<file path="src/rtl/dt_walk_engine.sv">
// ---------------------------------------------------------------------------
// dt_walk_engine : table-driven decision-tree classifier, one node per clock
// Revision 1.0
// ---------------------------------------------------------------------------
`default_nettype none

module dt_walk_engine #(
  parameter int IN_W      = 5,
  parameter int OUT_W     = 5,
  parameter int NODE_AW   = 4,
  parameter int MAX_DEPTH = 8,
  localparam int FSEL_W   = (IN_W > 1) ? $clog2(IN_W) : 1,
  localparam int ENT_W    = 1 + FSEL_W + 2 * NODE_AW
) (
  input  logic               clk,
  input  logic               rst,
  input  logic               cfg_we,
  input  logic [NODE_AW-1:0] cfg_addr,
  input  logic [ENT_W-1:0]   cfg_wdata,
  input  logic               in_valid,
  output logic               in_ready,
  input  logic [IN_W-1:0]    in_data,
  output logic               out_valid,
  input  logic               out_ready,
  output logic [OUT_W-1:0]   out_data,
  output logic               out_err
);

  localparam int DEPTH_W  = (MAX_DEPTH > 1) ? $clog2(MAX_DEPTH) : 1;
  localparam int N_NODES  = 2 ** NODE_AW;
  localparam logic [FSEL_W:0]    C_IN_W       = IN_W[FSEL_W:0];
  localparam logic [DEPTH_W-1:0] C_DEPTH_LAST = DEPTH_W'(MAX_DEPTH - 1);

  generate
    if (OUT_W > FSEL_W + 2 * NODE_AW) begin : g_bad_out_w
      $error("dt_walk_engine: OUT_W does not fit in a node entry");
    end
  endgenerate

  typedef enum logic [1:0] {
    IDLE = 2'd0,
    WALK = 2'd1,
    DONE = 2'd2
  } state_t;

  state_t              r_state;
  state_t              w_state_nxt;
  logic [ENT_W-1:0]    r_table [N_NODES];
  logic [IN_W-1:0]     r_feat;
  logic [NODE_AW-1:0]  r_ptr;
  logic [DEPTH_W-1:0]  r_depth;
  logic [OUT_W-1:0]    r_out_data;
  logic                r_out_err;

  logic [ENT_W-1:0]    w_entry;
  logic                w_split;
  logic [FSEL_W-1:0]   w_sel;
  logic [NODE_AW-1:0]  w_child_t;
  logic [NODE_AW-1:0]  w_child_f;
  logic                w_sel_bad;
  logic                w_bit;
  logic                w_accept;
  logic                w_step;
  logic                w_leaf;
  logic                w_abort;

  assign w_entry   = r_table[r_ptr];
  assign w_split   = w_entry[ENT_W-1];
  assign w_sel     = w_entry[FSEL_W+2*NODE_AW-1:2*NODE_AW];
  assign w_child_t = w_entry[2*NODE_AW-1:NODE_AW];
  assign w_child_f = w_entry[NODE_AW-1:0];
  assign w_sel_bad = ({1'b0, w_sel} >= C_IN_W);

  // Out-of-range selects never reach the mux output; they abort the walk instead.
  always_comb begin
    w_bit = 1'b0;
    for (int i = 0; i < IN_W; i++) begin
      if (w_sel == FSEL_W'(i)) w_bit = r_feat[i];
    end
  end

  always_ff @(posedge clk) begin
    if (rst) r_state <= IDLE;
    else     r_state <= w_state_nxt;
  end

  always_comb begin
    w_state_nxt = r_state;
    in_ready    = 1'b0;
    out_valid   = 1'b0;
    w_accept    = 1'b0;
    w_step      = 1'b0;
    w_leaf      = 1'b0;
    w_abort     = 1'b0;
    case (r_state)
      IDLE: begin
        in_ready = ~cfg_we & ~rst;
        if (in_valid && !cfg_we && !rst) begin
          w_accept    = 1'b1;
          w_state_nxt = WALK;
        end
      end
      WALK: begin
        if (!w_split) begin
          w_leaf      = 1'b1;
          w_state_nxt = DONE;
        end else if (w_sel_bad || (r_depth == C_DEPTH_LAST)) begin
          w_abort     = 1'b1;
          w_state_nxt = DONE;
        end else begin
          w_step = 1'b1;
        end
      end
      DONE: begin
        out_valid = 1'b1;
        if (out_ready) w_state_nxt = IDLE;
      end
      default: w_state_nxt = IDLE;
    endcase
  end

  // Writes only land in IDLE so a walk always sees a frozen table.
  always_ff @(posedge clk) begin
    if (rst) begin
      for (int i = 0; i < N_NODES; i++) r_table[i] <= '0;
    end else if (cfg_we && (r_state == IDLE)) begin
      r_table[cfg_addr] <= cfg_wdata;
    end
  end

  always_ff @(posedge clk) begin
    if (rst) begin
      r_feat     <= '0;
      r_ptr      <= '0;
      r_depth    <= '0;
      r_out_data <= '0;
      r_out_err  <= 1'b0;
    end else begin
      if (w_accept) begin
        r_feat  <= in_data;
        r_ptr   <= '0;
        r_depth <= '0;
      end
      if (w_step) begin
        r_ptr   <= w_bit ? w_child_t : w_child_f;
        r_depth <= r_depth + 1'b1;
      end
      if (w_leaf) begin
        r_out_data <= w_entry[OUT_W-1:0];
        r_out_err  <= 1'b0;
      end
      if (w_abort) begin
        r_out_data <= '0;
        r_out_err  <= 1'b1;
      end
    end
  end

  assign out_data = r_out_data;
  assign out_err  = r_out_err;

endmodule

`default_nettype wire

</file>
<file path="config.mk">
export PLATFORM = asap7
export DESIGN_NAME = dt_walk_engine
export DESIGN_NICKNAME = d
export VERILOG_FILES = /design/src/rtl/dt_walk_engine.sv
export SDC_FILE = /design/constraint.sdc
export NUM_CORES = 1
export LEC_CHECK = 0
export ABC_CLOCK_PERIOD_IN_PS = 272
export BUFFER_PORTS_ARGS = -buffer_cell BUFx3_ASAP7_75t_R
export CORE_MARGIN = 0.75
export CORE_UTILIZATION = 50
export CORNER = BC
export CTS_CLUSTER_SIZE = 12
export DETAILED_ROUTE_END_ITERATION = 16
export PLACE_DENSITY = 0.68
export SLEW_MARGIN = 20
export SYNTH_ARGS = -nofsm -noshare
export SYNTH_HDL_FRONTEND = slang
export SYNTH_SLANG_ARGS = --single-unit
</file>
<file path="constraint.sdc">
# times in ps, capacitances in fF
create_clock -name clk -period 272 [get_ports clk]
set_input_delay 27.2 -clock clk [delete_from_list [all_inputs] [get_ports clk]]
set_output_delay 27.2 -clock clk [all_outputs]
set_load 3 [all_outputs]
</file>
======== Yosys cells after proc, flatten, opt, wreduce, memory -nomap -nowiden ========
Memories as Yosys holds them, arrays and structs flattened. A register that Yosys moved wholly into a read port is not among the register bits.
Cells that the tools add are included.
W data, S select, Z words.
word-level totals
  input port bits ......................... 26
  memories ................................ 1
  memory bits (writable) .................. 192
  flip-flop bits (word level) ............. 20
  logic and storage cells ................. 74
memory list
  name     depth  bits a word  read ports  clocked after memory_dff  wr ports  RTL line  text
  r_table  16     12           1           1                         16        48        logic [ENT_W-1:0] r_table [N_NODES];
cells by class
  bitwise gates (word level) .............. 3
  reductions and logical operators ........ 13
  order comparisons ....................... 1
  equality and inequality tests ........... 10
  add/sub/neg operators ................... 1
  muxes and demuxes ....................... 39
operator list
  cell                   count
  $mux W1                25
  $mux W4                6
  $mux W12               1
  $reduce_or A12 Y1      1
  $mux W2                4
  $eq A3 B2 Y1 const B   2
  $eq A3 B3 Y1 const B   2
  $mux W3                2
  $pmux W2 S3            1
  $ne A2 B2 Y1 const B   2
  $reduce_bool A2 Y1     2
  $add A3 B1 Y3 const B  1
  $eq A3 B1 Y1 const B   1
  $ge A3 B3 Y1 const B   1
  $logic_and A1 B1 Y1    3
  $logic_not A3 Y1       1
  $ne A3 B3 Y1 const B   1
  $reduce_and A3 Y1      1
  $eq A2 B1 Y1 const B   1
  $eq A2 B2 Y1 const B   1
  $logic_not A1 Y1       2
  $logic_not A2 Y1       1
  $not A1 Y1             2
  $reduce_or A2 Y1       1
  2 further kinds        2

======== Longest topological paths before layout ========
  word-level depth ........................ 10
  gate-level depth with buffers ........... 11

======== Least setup slack after synthesis ========
Ideal clock, no wire load.
  path type ............................... register to register
  start point ............................. register (tool-made name)
  end point ............................... register (tool-made name)
  path buffers ............................ 3
  slack ................................... 9.9 ps
  library setup time ...................... 15.1 ps
  required time ........................... 256.9 ps
  cell stages (with the launch flop) ...... 12
  arrival ................................. 247.0 ps
  path through ............................ DFFHQNx1 BUFx6f INVx4 BUFx3 NAND2x1 AO33x2 OAI21x1 AND4x1 BUFx6f OA211x2 AND4x1 OR3x1

==> summary.md <==
| Metric | Value |
|---|---|
| Max Freq | `3.591 GHz` |
| Clk slew on worst S/H paths | `roughly 12 ps` |
| Synth Cell Area | `159.7 um^2` |
| Gpl congestion | `0.6182` |
| WS Path Type | `flip-flop to flip-flop` |
| Initial Utilization | `51.06%` |
| Crit path required time | `339 ps` |
| Max_slew headroom | `39.71%` |
| Iteration-0 DRC Markers | `315` |
| Avg Cell Area, Syn | `0.1260 um^2` |
| FF+latch count, synth | `216` |
| RSZ-0062 raised after global routing | `true` |
| Fillcell total | `about 1,600` |
| Area of the multi-input gates | `81.66 um^2` |
| Die Ht | `19.37 um` |
| ANT nets after route | `0` |
| DR WL/cell | `around 2.4 um` |
| Violated checks | `setup timing` |
| Vias in the first global route | `10,090` |
| Lkg Pwr | `131.7 nW` |
| Worst hold path startpoint | `rst` |
| Total die area | `approximately 380 um^2` |
| Root buf cell | `BUFx4` |
| R2R cell count | `10` |
| Status | `finished with violations` |
| Pwr dens | `roughly 14,000 nW/um^2` |
| Post-synth top cells | `DFFHQNx1, OA21x2, INVx1` |
| Max VDD drop | `approximately 4.3 mV` |
| Post-DP HPWL | `2314 um` |
| Pre-CTS worst setup slack | `-10.37 ps` |
| Worst clock skew | `5.241 ps` |
| CP Max Fanout | `15` |
| Min-Delay Endpoint | `r_state[1]` |
| Post-route clock period utilization | `102.4%` |
| Largest area contributor in the netlist | `DFFHQNx1` |
| Area contributors post-synth | `DFFHQNx1, OA21x2, OAI21x1` |
| Global route overflow | `0` |
| TNS Setup | `-40.04 ps` |
| Final setup margin | `-6.483 ps` |
| PortBufs | `33` |
| Largest net degree at the start of global routing | `102` |
| H-tree depth | `1` |
| Sequential fraction of the synthesis area | `39.44%` |
| Yosys warning total | `1` |
| Final-report hold violation count | `0` |
| Period minus WS final | `roughly 280 ps` |
| DRC | `0` |
| Cell row count | `65` |
| ANT cells | `0` |
| First-pass GRT wire length | `~5400 um` |
| Placed Area | `about 170 um^2` |
| Count leader, synth | `DFFHQNx1` |
| Mapped Cells | `between 1,000 and 1,500` |
| Top-area cell type share of the netlist area | `39.44%` |
| Main flop type after synthesis | `DFFHQNx1` |
| Final wirelength | `3568 um` |
| Core area | `312.7 um^2` |
| CTS tree | `built` |
| FF+latch area | `about 63 um^2` |
| Final setup viols | `13` |
| Cell area after layout | `about 180 um^2` |
| Yosys cell types | `32` |
| Hold Path Stages | `3` |
| Total power | `2.536 mW` |
| Die width | `19.37 um` |
| Worst skew pair latency | `approximately 74 ps` |
| Max Cap Viol | `0` |
| Worst EP arrival | `346 ps` |
| Final Util | `about 57%` |
| Syn nets | `1,293` |
| Startpoint types | `flip-flop` |
| Router iterations before antenna repair | `4` |
| Slew @ Worst Pin | `192.9 ps` |
| Ys async rst share | `0%` |
| # clock sinks | `around 220` |
| CTS Buf Count | `26` |
| Share of layout cells above drive strength 1 | `about two fifths` |
| Clock tree buffer depth | `3` |
| Vias | `11,860` |
| R2r setup slk | `-6 ps` |
| Fin nets | `between 1,000 and 1,500` |
| Area growth, synth to finish | `11.83%` |
| GR Util All Layers | `11.37%` |
| I/O pin count | `34` |
| Hold crit path type | `input port to flip-flop` |
| Vias/cell | `~8` |
| Final slew viol count | `0` |
| Critical Path End Type | `flip-flop` |
metrics by stage:
step,hold WS (ps),cells
2_1_floorplan,30.78,1267
3_3_place_gp,40.58,1397
3_5_place_dp,40.49,1397
4_1_cts,2.274,1494
5_1_grt,1.177,1498
6_report,1.156,1498
placed cells by master (no fill, tap or decap), drive strengths merged, types with 17 or more instances in the layout:
| cell type | synthesis | routed |
|---|---|---|
| NOR2 | 17 | 17 |
| OR3 | 96 | 96 |
| AND3 | 20 | 20 |
| NAND2 | 95 | 95 |
| AO21 | 62 | 62 |
| OAI21 | 127 | 127 |
| OA21 | 172 | 173 |
| DFFHQN | 216 | 216 |
| AO32 | 35 | 35 |
| AND2 | 19 | 19 |
| INV | 149 | 151 |
| BUF | 119 | 215 |
| OA211 | 99 | 100 |
routing by layer:
layer	vias up	global-route usage (%)	wire length [um]
M2	6629	28.58	1436
M1	4565	-	-
M6	0	0	0
M3	596	22.57	1702
M5	0	1.917	86
M7	-	0	0
M4	69	2.241	343
report_power, final:
| part | internal, mW | switching [mW] | total, mW |
|---|---|---|---|
| Sequential | 1.24 | 0.0185 | 1.26 |
| Clock | 0.639 | 0.447 | 1.09 |
| Combinational | 0.0860 | 0.109 | 0.195 |
cell type report:
cell class | instances | area share [%]
multi-input cells | 786 | 45.73
flip-flops and latches | 216 | 35.29
repair buffers | 169 | 9.176
clock buffers | 46 | 3.894
inverters | 149 | 3.698
well taps | 130 | 2.123
repair inverters | 1 | 0.04898
clock inverters | 1 | 0.04082
state kept, by name (all words and copies together) (netlist names), named ones only:
| register | cells |
|---|---|
| out_data | 5 |
| r_table | 192 |
| r_ptr | 4 |
| out_err | 1 |
| r_state | 2 |
| r_feat | 5 |
| r_depth | 3 |
critical path, stage by stage (launching register included):
cell and delay, ps:
DFFHQNx3 57, BUFx12f 20, BUFx4f 23, NAND2x1 7
OA211x2 27, OR3x1 20, OA211x2 25, OA21x2 18
OA211x2 27, OA31x2 21, OR3x1 22
worst max path at each step:
| stage | to | slack, ps |
|---|---|---|
| global route | flip-flop | -12 |
| finish | flip-flop | -6 |
| CTS | r_ptr[0] | -5 |
| global placement | r_ptr[0] | -8 |
| floorplan | flip-flop | 10 |
| detailed placement | r_ptr[1] | -10 |
cells by family after synthesis:
family | count (synthesis) | synth area share (%)
and+or+nand+nor | 267 | 15.10
DFF | 216 | 39.44
buffers and inverters | 268 | 9.842
AOI/OAI and AO/OA | 516 | 35.62
repair_timing:
item                                    CTS  global route
hold endpoints to repair                198             0
resized for setup                        12             3
gates cloned                              3             1
endpoints found under the setup margin   17            16
hold buffers                             41             0
setup buffers                             6             2
pin swaps                                 8             2
No activity file was read; power rests on OpenSTA's default activity.
